File: src/rtl/cacheline_arbiter_pkg.sv
// cacheline_arbiter_pkg: shared FSM state and grant-owner types for the cacheline arbiter
package arbiter_types;
  typedef enum logic [1:0] {IDLE, SERVE_I, SERVE_D, RELEASE} arb_state_t;
  typedef enum logic {GRANT_I, GRANT_D} grant_t;
endpackage

File: src/rtl/cacheline_arbiter_if.sv
// cacheline_arbiter_if: icache/dcache/pmem line buses; slave = arbiter view, master = cache/memory side
interface cacheline_arbiter_if #(parameter int LINE_WIDTH = 256, parameter int ADDR_WIDTH = 32);
  logic                  i_read;
  logic [ADDR_WIDTH-1:0] i_address;
  logic [LINE_WIDTH-1:0] i_rdata;
  logic                  i_resp;
  logic                  d_read;
  logic                  d_write;
  logic [ADDR_WIDTH-1:0] d_address;
  logic [LINE_WIDTH-1:0] d_wdata;
  logic [LINE_WIDTH-1:0] d_rdata;
  logic                  d_resp;
  logic                  pmem_read;
  logic                  pmem_write;
  logic [ADDR_WIDTH-1:0] pmem_address;
  logic [LINE_WIDTH-1:0] pmem_wdata;
  logic [LINE_WIDTH-1:0] pmem_rdata;
  logic                  pmem_resp;
  modport slave (
    input  i_read, i_address, d_read, d_write, d_address, d_wdata, pmem_rdata, pmem_resp,
    output i_rdata, i_resp, d_rdata, d_resp, pmem_read, pmem_write, pmem_address, pmem_wdata
  );
  modport master (
    output i_read, i_address, d_read, d_write, d_address, d_wdata, pmem_rdata, pmem_resp,
    input  i_rdata, i_resp, d_rdata, d_resp, pmem_read, pmem_write, pmem_address, pmem_wdata
  );
endinterface

File: src/rtl/cacheline_arbiter_perf_counters.sv
// arbiter_perf_counters: four free-running wrap-around counters (clk, rst, increment enables in; counts out)
module arbiter_perf_counters #(parameter int CNT_WIDTH = 32) (
  input  logic                 clk,
  input  logic                 rst,
  input  logic                 inc_i,
  input  logic                 inc_d,
  input  logic                 inc_conflict,
  input  logic                 inc_wait,
  output logic [CNT_WIDTH-1:0] cnt_i_grants,
  output logic [CNT_WIDTH-1:0] cnt_d_grants,
  output logic [CNT_WIDTH-1:0] cnt_conflicts,
  output logic [CNT_WIDTH-1:0] cnt_wait_cycles
);
  always_ff @(posedge clk or posedge rst)
    if (rst) begin
      cnt_i_grants    <= '0;
      cnt_d_grants    <= '0;
      cnt_conflicts   <= '0;
      cnt_wait_cycles <= '0;
    end else begin
      cnt_i_grants    <= cnt_i_grants + CNT_WIDTH'(inc_i);
      cnt_d_grants    <= cnt_d_grants + CNT_WIDTH'(inc_d);
      cnt_conflicts   <= cnt_conflicts + CNT_WIDTH'(inc_conflict);
      cnt_wait_cycles <= cnt_wait_cycles + CNT_WIDTH'(inc_wait);
    end
endmodule

File: src/rtl/cacheline_arbiter.sv
// cacheline_arbiter: round-robin share of one pmem line port between icache and dcache (clk, rst, bus slave, perf counts)
module cacheline_arbiter import arbiter_types::*; #(
  parameter int LINE_WIDTH = 256,
  parameter int ADDR_WIDTH = 32,
  parameter int CNT_WIDTH  = 32
) (
  input  logic                 clk,
  input  logic                 rst,
  cacheline_arbiter_if.slave   bus,
  output logic [CNT_WIDTH-1:0] cnt_i_grants,
  output logic [CNT_WIDTH-1:0] cnt_d_grants,
  output logic [CNT_WIDTH-1:0] cnt_conflicts,
  output logic [CNT_WIDTH-1:0] cnt_wait_cycles
);
  arb_state_t            state, state_nxt;
  grant_t                last_grant;
  logic                  d_pend, inc_i, inc_d, conflict, waiting;
  logic                  rd, wr, i_resp, d_resp;
  logic [ADDR_WIDTH-1:0] addr;
  logic [LINE_WIDTH-1:0] wdata;
  assign d_pend = bus.d_read | bus.d_write;
  always_ff @(posedge clk or posedge rst)
    if (rst) begin
      state      <= IDLE;
      last_grant <= GRANT_I;
    end else begin
      state      <= state_nxt;
      last_grant <= inc_i ? GRANT_I : inc_d ? GRANT_D : last_grant;
    end
  // Strobes track the live request inputs so a withdrawn request is visible downstream.
  always_comb begin
    state_nxt = state;
    conflict  = 1'b0;
    inc_i     = 1'b0;
    inc_d     = 1'b0;
    rd        = 1'b0;
    wr        = 1'b0;
    i_resp    = 1'b0;
    d_resp    = 1'b0;
    addr      = '0;
    wdata     = '0;
    case (state)
      IDLE: begin
        conflict  = bus.i_read & d_pend;
        state_nxt = conflict ? (last_grant == GRANT_I ? SERVE_D : SERVE_I)
                  : bus.i_read ? SERVE_I : d_pend ? SERVE_D : IDLE;
      end
      SERVE_I: begin
        rd        = bus.i_read;
        addr      = bus.i_address;
        i_resp    = bus.pmem_resp;
        inc_i     = bus.pmem_resp;
        state_nxt = bus.pmem_resp ? RELEASE : SERVE_I;
      end
      SERVE_D: begin
        rd        = bus.d_read & ~bus.d_write;
        wr        = bus.d_write;
        addr      = bus.d_address;
        wdata     = bus.d_wdata;
        d_resp    = bus.pmem_resp;
        inc_d     = bus.pmem_resp;
        state_nxt = bus.pmem_resp ? RELEASE : SERVE_D;
      end
      default: state_nxt = IDLE;
    endcase
  end
  assign waiting          = (bus.i_read & (state != SERVE_I)) | (d_pend & (state != SERVE_D));
  assign bus.pmem_read    = rd;
  assign bus.pmem_write   = wr;
  assign bus.pmem_address = addr;
  assign bus.pmem_wdata   = wdata;
  assign bus.i_resp       = i_resp;
  assign bus.d_resp       = d_resp;
  assign bus.i_rdata      = i_resp ? bus.pmem_rdata : '0;
  assign bus.d_rdata      = d_resp ? bus.pmem_rdata : '0;
  arbiter_perf_counters #(.CNT_WIDTH(CNT_WIDTH)) u_cnt (
    .clk(clk),
    .rst(rst),
    .inc_i(inc_i),
    .inc_d(inc_d),
    .inc_conflict(conflict),
    .inc_wait(waiting),
    .cnt_i_grants(cnt_i_grants),
    .cnt_d_grants(cnt_d_grants),
    .cnt_conflicts(cnt_conflicts),
    .cnt_wait_cycles(cnt_wait_cycles)
  );
endmodule

File: src/flat_wrapper.sv
// flat-port wrapper written by rule: the top's interface ports become plain ports
module cacheline_arbiter_flat import arbiter_types::*;
#(
  parameter int LINE_WIDTH = 256,
  parameter int ADDR_WIDTH = 32,
  parameter int CNT_WIDTH  = 32
)
  (clk, rst, cnt_i_grants, cnt_d_grants, cnt_conflicts, cnt_wait_cycles, bus_i_read, bus_i_address, bus_d_read, bus_d_write, bus_d_address, bus_d_wdata, bus_pmem_rdata, bus_pmem_resp, bus_i_rdata, bus_i_resp, bus_d_rdata, bus_d_resp, bus_pmem_read, bus_pmem_write, bus_pmem_address, bus_pmem_wdata);
  cacheline_arbiter_if #(.LINE_WIDTH(LINE_WIDTH), .ADDR_WIDTH(ADDR_WIDTH)) bus_i ();
  input  logic clk;
  input  logic rst;
  output logic [CNT_WIDTH-1:0] cnt_i_grants;
  output logic [CNT_WIDTH-1:0] cnt_d_grants;
  output logic [CNT_WIDTH-1:0] cnt_conflicts;
  output logic [CNT_WIDTH-1:0] cnt_wait_cycles;
  input wire logic [$bits(bus_i.i_read)-1:0] bus_i_read;
  input wire logic [$bits(bus_i.i_address)-1:0] bus_i_address;
  input wire logic [$bits(bus_i.d_read)-1:0] bus_d_read;
  input wire logic [$bits(bus_i.d_write)-1:0] bus_d_write;
  input wire logic [$bits(bus_i.d_address)-1:0] bus_d_address;
  input wire logic [$bits(bus_i.d_wdata)-1:0] bus_d_wdata;
  input wire logic [$bits(bus_i.pmem_rdata)-1:0] bus_pmem_rdata;
  input wire logic [$bits(bus_i.pmem_resp)-1:0] bus_pmem_resp;
  output wire logic [$bits(bus_i.i_rdata)-1:0] bus_i_rdata;
  output wire logic [$bits(bus_i.i_resp)-1:0] bus_i_resp;
  output wire logic [$bits(bus_i.d_rdata)-1:0] bus_d_rdata;
  output wire logic [$bits(bus_i.d_resp)-1:0] bus_d_resp;
  output wire logic [$bits(bus_i.pmem_read)-1:0] bus_pmem_read;
  output wire logic [$bits(bus_i.pmem_write)-1:0] bus_pmem_write;
  output wire logic [$bits(bus_i.pmem_address)-1:0] bus_pmem_address;
  output wire logic [$bits(bus_i.pmem_wdata)-1:0] bus_pmem_wdata;
  assign bus_i.i_read = bus_i_read;
  assign bus_i.i_address = bus_i_address;
  assign bus_i.d_read = bus_d_read;
  assign bus_i.d_write = bus_d_write;
  assign bus_i.d_address = bus_d_address;
  assign bus_i.d_wdata = bus_d_wdata;
  assign bus_i.pmem_rdata = bus_pmem_rdata;
  assign bus_i.pmem_resp = bus_pmem_resp;
  assign bus_i_rdata = bus_i.i_rdata;
  assign bus_i_resp = bus_i.i_resp;
  assign bus_d_rdata = bus_i.d_rdata;
  assign bus_d_resp = bus_i.d_resp;
  assign bus_pmem_read = bus_i.pmem_read;
  assign bus_pmem_write = bus_i.pmem_write;
  assign bus_pmem_address = bus_i.pmem_address;
  assign bus_pmem_wdata = bus_i.pmem_wdata;
  cacheline_arbiter #(.LINE_WIDTH(LINE_WIDTH), .ADDR_WIDTH(ADDR_WIDTH), .CNT_WIDTH(CNT_WIDTH)) u_core (.clk(clk), .rst(rst), .bus(bus_i), .cnt_i_grants(cnt_i_grants), .cnt_d_grants(cnt_d_grants), .cnt_conflicts(cnt_conflicts), .cnt_wait_cycles(cnt_wait_cycles));
endmodule
File: config.mk
export PLATFORM = asap7
export DESIGN_NAME = cacheline_arbiter_flat
export DESIGN_NICKNAME = d
export VERILOG_FILES = /design/src/rtl/cacheline_arbiter_pkg.sv /design/src/rtl/cacheline_arbiter_if.sv /design/src/rtl/cacheline_arbiter_perf_counters.sv /design/src/rtl/cacheline_arbiter.sv /design/src/flat_wrapper.sv
export SDC_FILE = /design/constraint.sdc
export NUM_CORES = 1
export LEC_CHECK = 0
export BUFFER_PORTS_ARGS = -buffer_cell BUFx2_ASAP7_75t_R
export CAP_MARGIN = 20
export CORE_AREA = 1 1 50.8 51
export CORNER = BC
export DETAILED_ROUTE_END_ITERATION = 7
export DIE_AREA = 0 0 51.8 52
export HOLD_SLACK_MARGIN = 5.0
export PLACE_DENSITY = 0.3
export SYNTH_ARGS = -nofsm -noshare
export SYNTH_HDL_FRONTEND = slang
export SYNTH_SLANG_ARGS = --single-unit
File: constraint.sdc
# times in ps, capacitances in fF
create_clock -name clk -period 304 [get_ports clk]
set_clock_uncertainty 15 [all_clocks]
set_input_delay 15.2 -clock clk [delete_from_list [all_inputs] [get_ports clk]]
set_output_delay 15.2 -clock clk [all_outputs]
set_load 2 [all_outputs]
==> flow_metrics.env, run 1 <==
export IMPL_status="finished, final reports clean"
export IMPL_cp_cell_sequence="INVx5, BUFx6f, BUFx12f, BUFx10, BUFx4f, AND3x1, BUFx2"
export IMPL_crit_required_ps=274
export IMPL_synth_area_leaders="DFFASRHQNx1, AND2x2, AND3x1"
export IMPL_async_flop_share_pct=100
export IMPL_clock_sinks=131
export IMPL_cts_inserted_buffers=17
export IMPL_drt_wl_total_um=23800
export IMPL_dieWidth_um=51.8
export IMPL_viasPerCell=6.83
export IMPL_p_per_area_nw_per_um2=20900
export IMPL_p_sw_share_pct=45.7
export IMPL_synth_compound_area_share_pct=3.75
export IMPL_p_leak_nw=215
export IMPL_power_switching_w=0.00308
export IMPL_finalHoldViolations=0
export IMPL_drc=0
export IMPL_timing_slew_headroom_pct=59.7
export IMPL_synthAdderAreaFrac_pct=0
export IMPL_first_global_vias=22200
export IMPL_vdd_drop_max_mv=5.52
export IMPL_avgSynthCellArea_um2=0.115
export IMPL_start_util_pct=7.23
export IMPL_holdPathStages=5
export IMPL_cap_violations=0
export IMPL_yosys_cell_types_count=29
export IMPL_holdPathEnd="u_core.last_grant"
export IMPL_htree_levels=4
export IMPL_power_frac_comb_pct=71.1
export IMPL_fin_tns_setup_ps=0
export IMPL_arrival_ps=264
export IMPL_maxSlewViolCount=0
export IMPL_synth_simple_area_share_pct=49.0
export IMPL_yosys_warnings=1
export IMPL_critPathLaunchType="register"
export IMPL_min_from="bus_pmem_resp"
export IMPL_dp_hpwl_um=21500
export IMPL_fin_nets=3765
export IMPL_path_delay_family="buffers and inverters"
export IMPL_r2r_end="u_core.u_cnt.cnt_i_grants[16]"
export IMPL_regToRegStartpoint="u_core.state[1]"
export IMPL_fin_util_pct=13.0
export IMPL_yosys_top_cells_count="AND2x2, AND3x1, INVx1, DFFASRHQNx1, BUFx2"
export IMPL_path_max_fanout=23
export IMPL_synth_flop_cell="DFFASRHQNx1"
export IMPL_worstRegToRegCells=9
export IMPL_area_growth_syn_to_layout_pct=80.0
export IMPL_hold_ws_ps=13.3
export IMPL_core_um2=2470
export IMPL_cp_depth=7
export IMPL_grt_pass1_wl_um=27700
export IMPL_post_drt_wl_per_cell_um=6.50
export IMPL_drive_gt1_share_pct=72.6
export IMPL_reg2reg_slack_ps=21
export IMPL_power_w=0.00674
export IMPL_hold_class="in -> reg"
export IMPL_tightestPinTransition_ps=129
export IMPL_die_h_um=52
export IMPL_synth_comb_area_leader="simple AND/OR/NAND/NOR gates"
export IMPL_gr_usage_all_layers_pct=10.0
export IMPL_overflow=0
export IMPL_cts_root_buffer="BUFx16f"
export IMPL_diodes=0
export IMPL_rows=184
export IMPL_clk_pin_slew_ps=10
export IMPL_drtPass1Iterations=4
export IMPL_drt_iter0_drc=499
export IMPL_port_buffers=1513
export IMPL_netlist_area_um2=179
export IMPL_internal_power_w=0.00366
export IMPL_path_buf_inv=6
export IMPL_end_kind="output pin"
export IMPL_synthCells=1550
export IMPL_rsz0062_at_grt="true"
export IMPL_vias=25000
export IMPL_clk_latency_ps=56
export IMPL_fmax_ghz=3.40
export IMPL_cts_tree="built"
export IMPL_grt_max_degree=82
export IMPL_period_minus_slack_ps=294
export IMPL_ant_nets=0
export IMPL_gp_congestion=0.682
export IMPL_post_route_period_util_pct=96.7
export IMPL_seq_area_frac_synth_pct=27.8
export IMPL_synth_xor_area_share_pct=10.6
export IMPL_crit_type="reg -> out"
export IMPL_cts_path_max_buffers=2
export IMPL_yosysMostFrequentCell="AND2x2"
export IMPL_pwr_share_clk_pct=16.6
export IMPL_io_pins=1514
export IMPL_setup_viol=0
export IMPL_critical_path_slowest_cell="DFFASRHQNx1"
export IMPL_yosys_area_top_type="DFFASRHQNx1"
export IMPL_power_frac_seq_pct=12.2
export IMPL_synth_top_area_share_pct=27.8
export IMPL_max_stage_delay_ps=52
export IMPL_yosys_register_bits=131
export IMPL_die_area_um2=2690
-- sequential cells by signal, summed over array words and instances (netlist names) --
name / count
u_core.u_cnt.cnt_conflicts: 32
u_core.u_cnt.cnt_d_grants: 32
u_core.u_cnt.cnt_i_grants: 32
u_core.u_cnt.cnt_wait_cycles: 32
u_core.state: 2
u_core.last_grant: 1
-- cell type report --
cell class | count | area (µm²)
clock buffers | 19 | 7.57
inverters | 134 | 5.95
well taps | 461 | 13.4
fillers | 10400 | 2150
clock inverters | 12 | 1.01
repair buffers | 1616 | 124
tie cells | 131 | 5.73
multi-input cells | 1152 | 114
flip-flops and latches | 131 | 49.7
-- how the worst max path moves through the flow --
stage | end | startpoint | slack, ps
3_5_place_dp | bus_pmem_wdata[27] | u_core.state[1] | 14
3_3_place_gp | bus_pmem_wdata[25] | u_core.state[1] | -14
2_1_floorplan | u_core.last_grant | rst | 30
5_1_grt | bus_d_rdata[204] | u_core.state[1] | -6
4_1_cts | bus_pmem_wdata[25] | u_core.state[1] | -6
6_report | bus_pmem_wdata[156] | u_core.state[1] | 10
-- kinds of logic after synthesis --
family	count (synthesis)
AND/OR/NAND/NOR	979
flip-flops	131
AO/OA/AOI/OAI	53
XOR/XNOR	118
buffers and inverters	268
other	1
-- tightest hold or removal path, stage by stage --
cell and delay (ps):
BUFx2 12, BUFx2 22, BUFx2 19, NAND2x1 13
OAI22x1 8
-- through the flow --
stage | setup WS, ps | cell area (µm²) | instances
global route | -5.79 | 322 | 3656
global placement | -13.7 | 304 | 3573
detailed placement | 13.6 | 305 | 3574
finish | 10.1 | 322 | 3656
floorplan | 29.9 | 184 | 1680
CTS | -5.99 | 318 | 3641
-- power groups by stage --
stage	logic, W	registers (W)	clock network (W)
after floorplan	0.00248	0.000818	0
after global placement	0.00451	0.000838	0
after detailed placement	0.00450	0.000836	0
after CTS	0.00472	0.000823	0.00115
after global routing	0.00501	0.000832	0.00117
final	0.00479	0.000823	0.00112
-- per-layer routing --
layer	GRT usage, %	vias up	wire length (µm)
M7	0	-	0
M6	0.154	6	56
M5	8.58	16	3380
M4	9.36	944	4260
M3	15.8	2453	8700
M2	16.9	13400	7360
M1	-	8145	-
-- repair_timing --
item                                   4_1_cts  5_1_grt
pin swaps                                    7        3
endpoints found under the hold margin      138        0
resized for setup                           42       32
setup endpoints to repair                  502      259
setup buffers                               17        6
hold buffers                                14        0
gates cloned                                 5        9
-- cell usage in the layout, fill, tap and decap left out, types with 2 or more instances in the layout --
cell         netlist  final
OAI21x1            8      8
BUFx6f             1     15
INVx1            133    132
OR2x2             23     23
BUFx12f            0     12
BUFx3              3     64
BUFx8              0      5
INVx3              0      7
OR3x1             64     64
INVx5              0      4
BUFx4f             0      6
AO21x1             4      4
NOR3x1             2      2
DFFASRHQNx1      131    131
XNOR2x2          114    114
AND3x4             0      4
NOR2x1            19     19
OR4x1             55     55
TIEHIx1            1    131
AO22x1            33     33
INVx4              0      3
XNOR2x1            4      4
OR5x1             30     30
BUFx10             0      3
AND2x4             0      4
BUFx24             0     16
AND3x1           259    255
BUFx2            130   1508
BUFx16f            0      5
AND3x2             0      2
AND2x2           522    518
NAND2x1            3      3
OA21x2             3      3
(Power assumes the default switching activity.)
==> run 2, diff against run 1 <==
--- a/config.mk
+++ b/config.mk
@@ -13,6 +13,8 @@
 export DIE_AREA = 0 0 51.8 52
 export HOLD_SLACK_MARGIN = 5.0
 export PLACE_DENSITY = 0.3
+export RECOVER_POWER = 50
+export SETUP_SLACK_MARGIN = 30.0
 export SYNTH_ARGS = -nofsm -noshare
 export SYNTH_HDL_FRONTEND = slang
 export SYNTH_SLANG_ARGS = --single-unit
==> run 2 against run 1 <==
Against the previous run:
- final cell count rose by 0.79%
- critical path depth fell by 3
- clock power rose by 4%
- total power rose by 9.5%
- first-iteration DRC count fell by 28%
- maximum frequency barely moved
- sequential share of layout area fell by 0.71 points
- utilization rose by 0.63 points
- register-to-register slack got worse by 8 ps
- flip-flop and latch count did not move
- hold slack improved by 4.0 ps
- non-clock buffer count rose by 30
- critical path type unchanged
- critical endpoint unchanged
==> flow_metrics.env, run 2 (synthesis results as in run 1) <==
export IMPL_status="finished, final reports clean"
export IMPL_cap_violations=0
export IMPL_dp_hpwl_um=22000
export IMPL_core_um2=2470
export IMPL_drtPass1Iterations=4
export IMPL_post_drt_wl_per_cell_um=6.65
export IMPL_diodes=0
export IMPL_finalHoldViolations=0
export IMPL_critPathLaunchType="register"
export IMPL_grt_max_degree=77
export IMPL_die_area_um2=2690
export IMPL_vdd_drop_max_mv=5.16
export IMPL_fin_util_pct=13.6
export IMPL_crit_required_ps=274
export IMPL_cts_tree="built"
export IMPL_ant_nets=0
export IMPL_regToRegStartpoint="u_core.state[1]"
export IMPL_cts_path_max_buffers=2
export IMPL_p_leak_nw=234
export IMPL_layout_common_cells="BUFx2, AND2x2, AND3x1"
export IMPL_drc=0
export IMPL_post_route_period_util_pct=96.6
export IMPL_rows=184
export IMPL_drt_wl_total_um=24500
export IMPL_gr_usage_all_layers_pct=10.3
export IMPL_htree_levels=4
export IMPL_tightestPinTransition_ps=175
export IMPL_first_global_vias=22000
export IMPL_setup_viol=0
export IMPL_design_area_um2=337
export IMPL_grt_pass1_wl_um=28300
export IMPL_path_max_fanout=37
export IMPL_area_growth_syn_to_layout_pct=88.7
export IMPL_drt_iter0_drc=359
export IMPL_drive_gt1_share_pct=73.0
export IMPL_hold_class="in -> reg"
export IMPL_clk_pin_slew_ps=10
export IMPL_end_kind="output pin"
export IMPL_cts_root_buffer="BUFx16f"
export IMPL_postPlaceCellArea_um2=304
export IMPL_cts_inserted_buffers=17
export IMPL_crit_type="reg -> out"
export IMPL_final_common_cell="BUFx2"
export IMPL_die_h_um=52
export IMPL_worstRegToRegCells=8
export IMPL_timing_slew_headroom_pct=45.4
export IMPL_start_util_pct=7.23
export IMPL_holdPathStages=6
export IMPL_overflow=0
export IMPL_clk_latency_ps=57
export IMPL_min_from="bus_d_read"
export IMPL_r2r_end="u_core.u_cnt.cnt_conflicts[30]"
export IMPL_p_per_area_nw_per_um2=21900
export IMPL_io_pins=1514
export IMPL_reg2reg_slack_ps=14
export IMPL_port_buffers=1513
export IMPL_arrival_ps=264
export IMPL_holdPathEnd="u_core.state[0]"
export IMPL_maxSlewViolCount=0
export IMPL_fmax_ghz=3.40
export IMPL_dieWidth_um=51.8
export IMPL_viasPerCell=6.92
export IMPL_fin_nets=3795
export IMPL_period_minus_slack_ps=294
export IMPL_clock_sinks=131
export IMPL_rsz0062_at_grt="true"
export IMPL_gp_congestion=0.724
export IMPL_vias=25500
-- run 2: per-layer routing --
layer | GRT usage (%) | share of wire, % | routed length [µm]
M7 | 0.212 | 0.26 | 64
M6 | 0.0230 | 0.029 | 7
M5 | 7.17 | 12 | 2960
M4 | 9.27 | 18 | 4340
M3 | 17.0 | 38 | 9330
M2 | 18.0 | 32 | 7780
-- run 2: repair_timing --
item	4_1_cts	5_1_grt
endpoints found under the setup margin	742	722
hold buffers	13	0
pin swaps	31	37
resized for setup	116	320
setup buffers	17	24
endpoints found under the hold margin	52	0
gates cloned	18	15
-- run 2: how the worst max path moves through the flow --
stage | endpoint | from | slack, ps
after floorplan | u_core.u_cnt.cnt_conflicts[20] | u_core.u_cnt.cnt_conflicts[2] | 51
after global placement | u_core.u_cnt.cnt_conflicts[20] | u_core.u_cnt.cnt_conflicts[2] | 38
after detailed placement | u_core.u_cnt.cnt_conflicts[20] | u_core.u_cnt.cnt_conflicts[2] | 37
after CTS | bus_i_rdata[50] | u_core.state[0] | 11
after global routing | bus_pmem_wdata[156] | u_core.state[0] | -0.4
final | bus_pmem_wdata[156] | u_core.state[0] | 10
-- run 2: power by group --
part           total, W  switching, W  leakage (nW)  internal (W)
combinational   0.00539       0.00280           210       0.00259
sequential     0.000824      0.000128          15.3      0.000696
clock           0.00116      0.000327          8.90      0.000832
total           0.00738       0.00326           234       0.00412
-- run 2: cell type report --
cell class / instances / area, µm²
tap: 461 / 13.4
fill: 10500 / 2130
clock buffer: 23 / 8.28
inverter: 134 / 5.92
tie: 131 / 5.73
multi-input combinational: 1152 / 118
timing repair buffer: 1646 / 136
clock inverter: 7 / 0.583
sequential: 131 / 49.7
-- run 2: stage by stage --
step	setup WS, ps	setup TNS [ps]	total power, W	instances	hold WS, ps
6_report	10.3	0	0.00738	3685	17.3
3_3_place_gp	37.6	0	0.00540	3568	27.3
3_5_place_dp	36.9	0	0.00538	3568	27.2
4_1_cts	11.1	0	0.00690	3646	12.2
2_1_floorplan	51.5	0	0.00330	1680	6.48
5_1_grt	-0.371	-0.536	0.00766	3685	17.0
-- run 2: critical path: stages, from the launching register on --
cell	delay, ps
DFFASRHQNx1	45
BUFx10	25
BUFx3	49
AND3x4	37
BUFx2	17
==> run 3, diff against run 2 <==
--- a/config.mk
+++ b/config.mk
@@ -7,14 +7,16 @@
 export LEC_CHECK = 0
 export BUFFER_PORTS_ARGS = -buffer_cell BUFx2_ASAP7_75t_R
 export CAP_MARGIN = 20
-export CORE_AREA = 1 1 50.8 51
+export CORE_AREA = 1 1 51.5 51.7
 export CORNER = BC
 export DETAILED_ROUTE_END_ITERATION = 7
-export DIE_AREA = 0 0 51.8 52
+export DIE_AREA = 0 0 52.5 52.7
 export HOLD_SLACK_MARGIN = 5.0
 export PLACE_DENSITY = 0.3
 export RECOVER_POWER = 50
 export SETUP_SLACK_MARGIN = 30.0
 export SYNTH_ARGS = -nofsm -noshare
 export SYNTH_HDL_FRONTEND = slang
+export SYNTH_HIERARCHICAL = 1
+export SYNTH_MINIMUM_KEEP_SIZE = 0
 export SYNTH_SLANG_ARGS = --single-unit
==> run 3 against run 2 <==
Against the previous run:
- the flow now finishes with violations (negative setup slack)
- non-clock buffer count is 62 higher
- critical path depth is 6 higher
- final cell count is 4.3% higher
- register-to-register slack worse by 14 ps
- via count is 1.9% lower
- synthesized area is 2.9% higher
- setup slack worse by 19 ps
- utilization is 0.57 points higher
- sequential power is 17% lower
- critical path type unchanged
- largest power group unchanged
==> flow_metrics.env, run 3 <==
export IMPL_io_pins=1514
export IMPL_cap_violations=0
export IMPL_status="finished with violations"
export IMPL_critical_path_slowest_cell="DFFASRHQNx1"
export IMPL_synth_xor_area_share_pct=10.3
export IMPL_cts_tree="built"
export IMPL_async_flop_share_pct=100
export IMPL_vdd_drop_max_mv=7.66
export IMPL_crit_top_cell="BUFx6f"
export IMPL_grt_max_degree=100
export IMPL_synth_simple_area_share_pct=49.2
export IMPL_core_um2=2550
export IMPL_avgSynthCellArea_um2=0.119
export IMPL_clk_latency_ps=63
export IMPL_synth_flop_cell="DFFASRHQNx1"
export IMPL_design_area_um2=362
export IMPL_place_inst=3655
export IMPL_maxSlewViolCount=0
export IMPL_r2r_end="u_core/u_cnt/cnt_wait_cycles[29]"
export IMPL_diodes=0
export IMPL_yosys_register_bits=131
export IMPL_overflow=0
export IMPL_power_frac_seq_pct=8.9
export IMPL_post_drt_wl_per_cell_um=6.60
export IMPL_yosys_warnings=34
export IMPL_rsz0062_at_grt="true"
export IMPL_dp_hpwl_um=22700
export IMPL_min_from="bus_d_write"
export IMPL_yosys_top_cells_count="AND2x2, AND3x1, INVx1, DFFASRHQNx1, XNOR2x2"
export IMPL_die_area_um2=2770
export IMPL_synth_comb_area_leader="simple AND/OR/NAND/NOR gates"
export IMPL_grt_pass1_wl_um=29000
export IMPL_crit_required_ps=274
export IMPL_cp_cell_sequence="BUFx6f, BUFx6f, BUFx6f, AND3x4, BUFx6f, BUFx12f, BUFx3, BUFx3, AND2x2, BUFx2"
export IMPL_htree_levels=4
export IMPL_viasPerCell=6.51
export IMPL_path_max_fanout=18
export IMPL_layout_common_cells="BUFx2, AND2x2, AND3x1"
export IMPL_ant_nets=0
export IMPL_internal_power_w=0.00440
export IMPL_port_buffers=1513
export IMPL_gr_usage_all_layers_pct=10.2
export IMPL_cts_path_max_buffers=2
export IMPL_vias=25000
export IMPL_arrival_ps=283
export IMPL_finalHoldViolations=0
export IMPL_pwr_share_clk_pct=15.4
export IMPL_drive_gt1_share_pct=74.5
export IMPL_power_frac_comb_pct=75.7
export IMPL_clock_sinks=131
export IMPL_synth_area_leaders="DFFASRHQNx1, AND2x2, AND3x1"
export IMPL_fillers=10800
export IMPL_timing_slew_headroom_pct=15.9
export IMPL_clk_pin_slew_ps=11
export IMPL_holdPathStages=4
export IMPL_reg2reg_slack_ps=-0.9
export IMPL_critPathLaunchType="register"
export IMPL_p_per_area_nw_per_um2=21200
export IMPL_violations="negative setup slack"
export IMPL_gp_congestion=0.796
export IMPL_yosys_cell_types_count=31
export IMPL_drt_wl_total_um=25400
export IMPL_crit_type="reg -> out"
export IMPL_drt_iter0_drc=405
export IMPL_fmax_ghz=3.20
export IMPL_first_global_vias=22400
export IMPL_holdPathEnd="u_core/u_cnt/cnt_conflicts[0]"
export IMPL_synth_compound_area_share_pct=3.48
export IMPL_dieWidth_um=52.5
export IMPL_synthCells=1542
export IMPL_power_switching_w=0.00326
export IMPL_p_sw_share_pct=42.6
export IMPL_yosys_area_top_type="DFFASRHQNx1"
export IMPL_fin_cells=3844
export IMPL_worstRegToRegCells=11
export IMPL_final_common_cell="BUFx2"
export IMPL_end_kind="output pin"
export IMPL_yosysMostFrequentCell="AND2x2"
export IMPL_regToRegStartpoint="u_core/state[1]"
export IMPL_netlist_area_um2=184
export IMPL_start_util_pct=7.22
export IMPL_seq_area_frac_synth_pct=27.0
export IMPL_postPlaceCellArea_um2=308
export IMPL_drtPass1Iterations=4
export IMPL_rows=187
export IMPL_power_w=0.00766
export IMPL_drc=0
export IMPL_tightestPinTransition_ps=269
export IMPL_die_h_um=52.7
export IMPL_hold_class="in -> reg"
export IMPL_area_growth_syn_to_layout_pct=96.8
export IMPL_fin_nets=3851
export IMPL_cts_root_buffer="BUFx16f"
export IMPL_period_minus_slack_ps=313
export IMPL_p_leak_nw=264
export IMPL_setup_viol=80
export IMPL_synthAdderAreaFrac_pct=0
export IMPL_synth_top_area_share_pct=27.0
export IMPL_max_stage_delay_ps=43
export IMPL_post_route_period_util_pct=103
export IMPL_fin_tns_setup_ps=-249
export IMPL_cts_inserted_buffers=17
export IMPL_setup_ws_ps=-8.93
-- run 3: area by class of cell --
cell class              count  area [µm²]  area share (%)
clock buffers              25        8.43            2.33
clock inverters             6       0.510           0.141
inverters                 138        6.20            1.71
multi-input cells        1142         123            34.0
flip-flops and latches    131        49.7            13.7
well taps                 563        16.4            4.54
tie cells                 131        5.73            1.58
repair buffers           1708         152            42.0
-- run 3: worst max-delay path: cells and delay by family (launching register included) --
family / cells / cell delay, ps
buf+inv: 8 / 128
flops: 1 / 43
simple gates: 2 / 45
-- run 3: worst max-delay path by stage --
stage                         start                          endpoint  slack (ps)  depth (start not counted)
floorplan           u_core/state[0]    u_core/u_cnt/cnt_conflicts[28]           9                          9
global placement    u_core/state[1]  u_core/u_cnt/cnt_wait_cycles[24]           9                         10
detailed placement  u_core/state[1]  u_core/u_cnt/cnt_wait_cycles[24]          11                         10
CTS                 u_core/state[1]                  bus_i_rdata[109]           7                          7
global route        u_core/state[1]                  bus_i_rdata[114]         -22                         10
finish              u_core/state[1]                  bus_i_rdata[178]          -9                         10
-- run 3: per-stage QoR --
stage	utilization [%]	hold slack (ps)	worst slack [ps]
floorplan	-	-9.08	8.80
global placement	12.1	15.5	8.89
detailed placement	12.1	15.5	10.7
global route	14.2	10.4	-22.1
finish	14.2	12.8	-8.93
CTS	12.9	7.08	6.75
-- run 3: routing by layer --
layer	up-vias	global-route usage, %	routed length [µm]	share of wire (%)
M7	-	0	0	0
M6	2	0.146	35	0.14
M5	16	5.65	2420	9.5
M4	988	11.2	4990	20
M3	2452	16.5	9550	38
M2	13200	17.9	8380	33
M1	8305	-	-	-
-- run 3: power by group through the flow --
stage / logic [W] / clock network, W / registers [W]
finish: 0.00580 / 0.00118 / 0.000681
global route: 0.00602 / 0.00123 / 0.000687
CTS: 0.00470 / 0.00120 / 0.000680
detailed placement: 0.00436 / 0 / 0.000689
global placement: 0.00439 / 0 / 0.000689
floorplan: 0.00251 / 0 / 0.000676
-- run 3: cells by family (layout without fill, tap and decap cells) --
family | after synthesis | count (layout)
AO/OA/AOI/OAI | 53 | 53
XOR/XNOR | 117 | 117
buffers and inverters | 267 | 1877
flip-flops | 131 | 131
other | 2 | 131
AND/OR/NAND/NOR | 972 | 972
-- run 3: timing repair --
action / in CTS / in global routing
setup buffers: 21 / 52
pin swaps: 41 / 72
endpoints found under the hold margin: 80 / 0
cloned: 18 / 47
gates resized for setup: 215 / 542
hold buffers: 18 / 0
endpoints found under the setup margin: 659 / 808
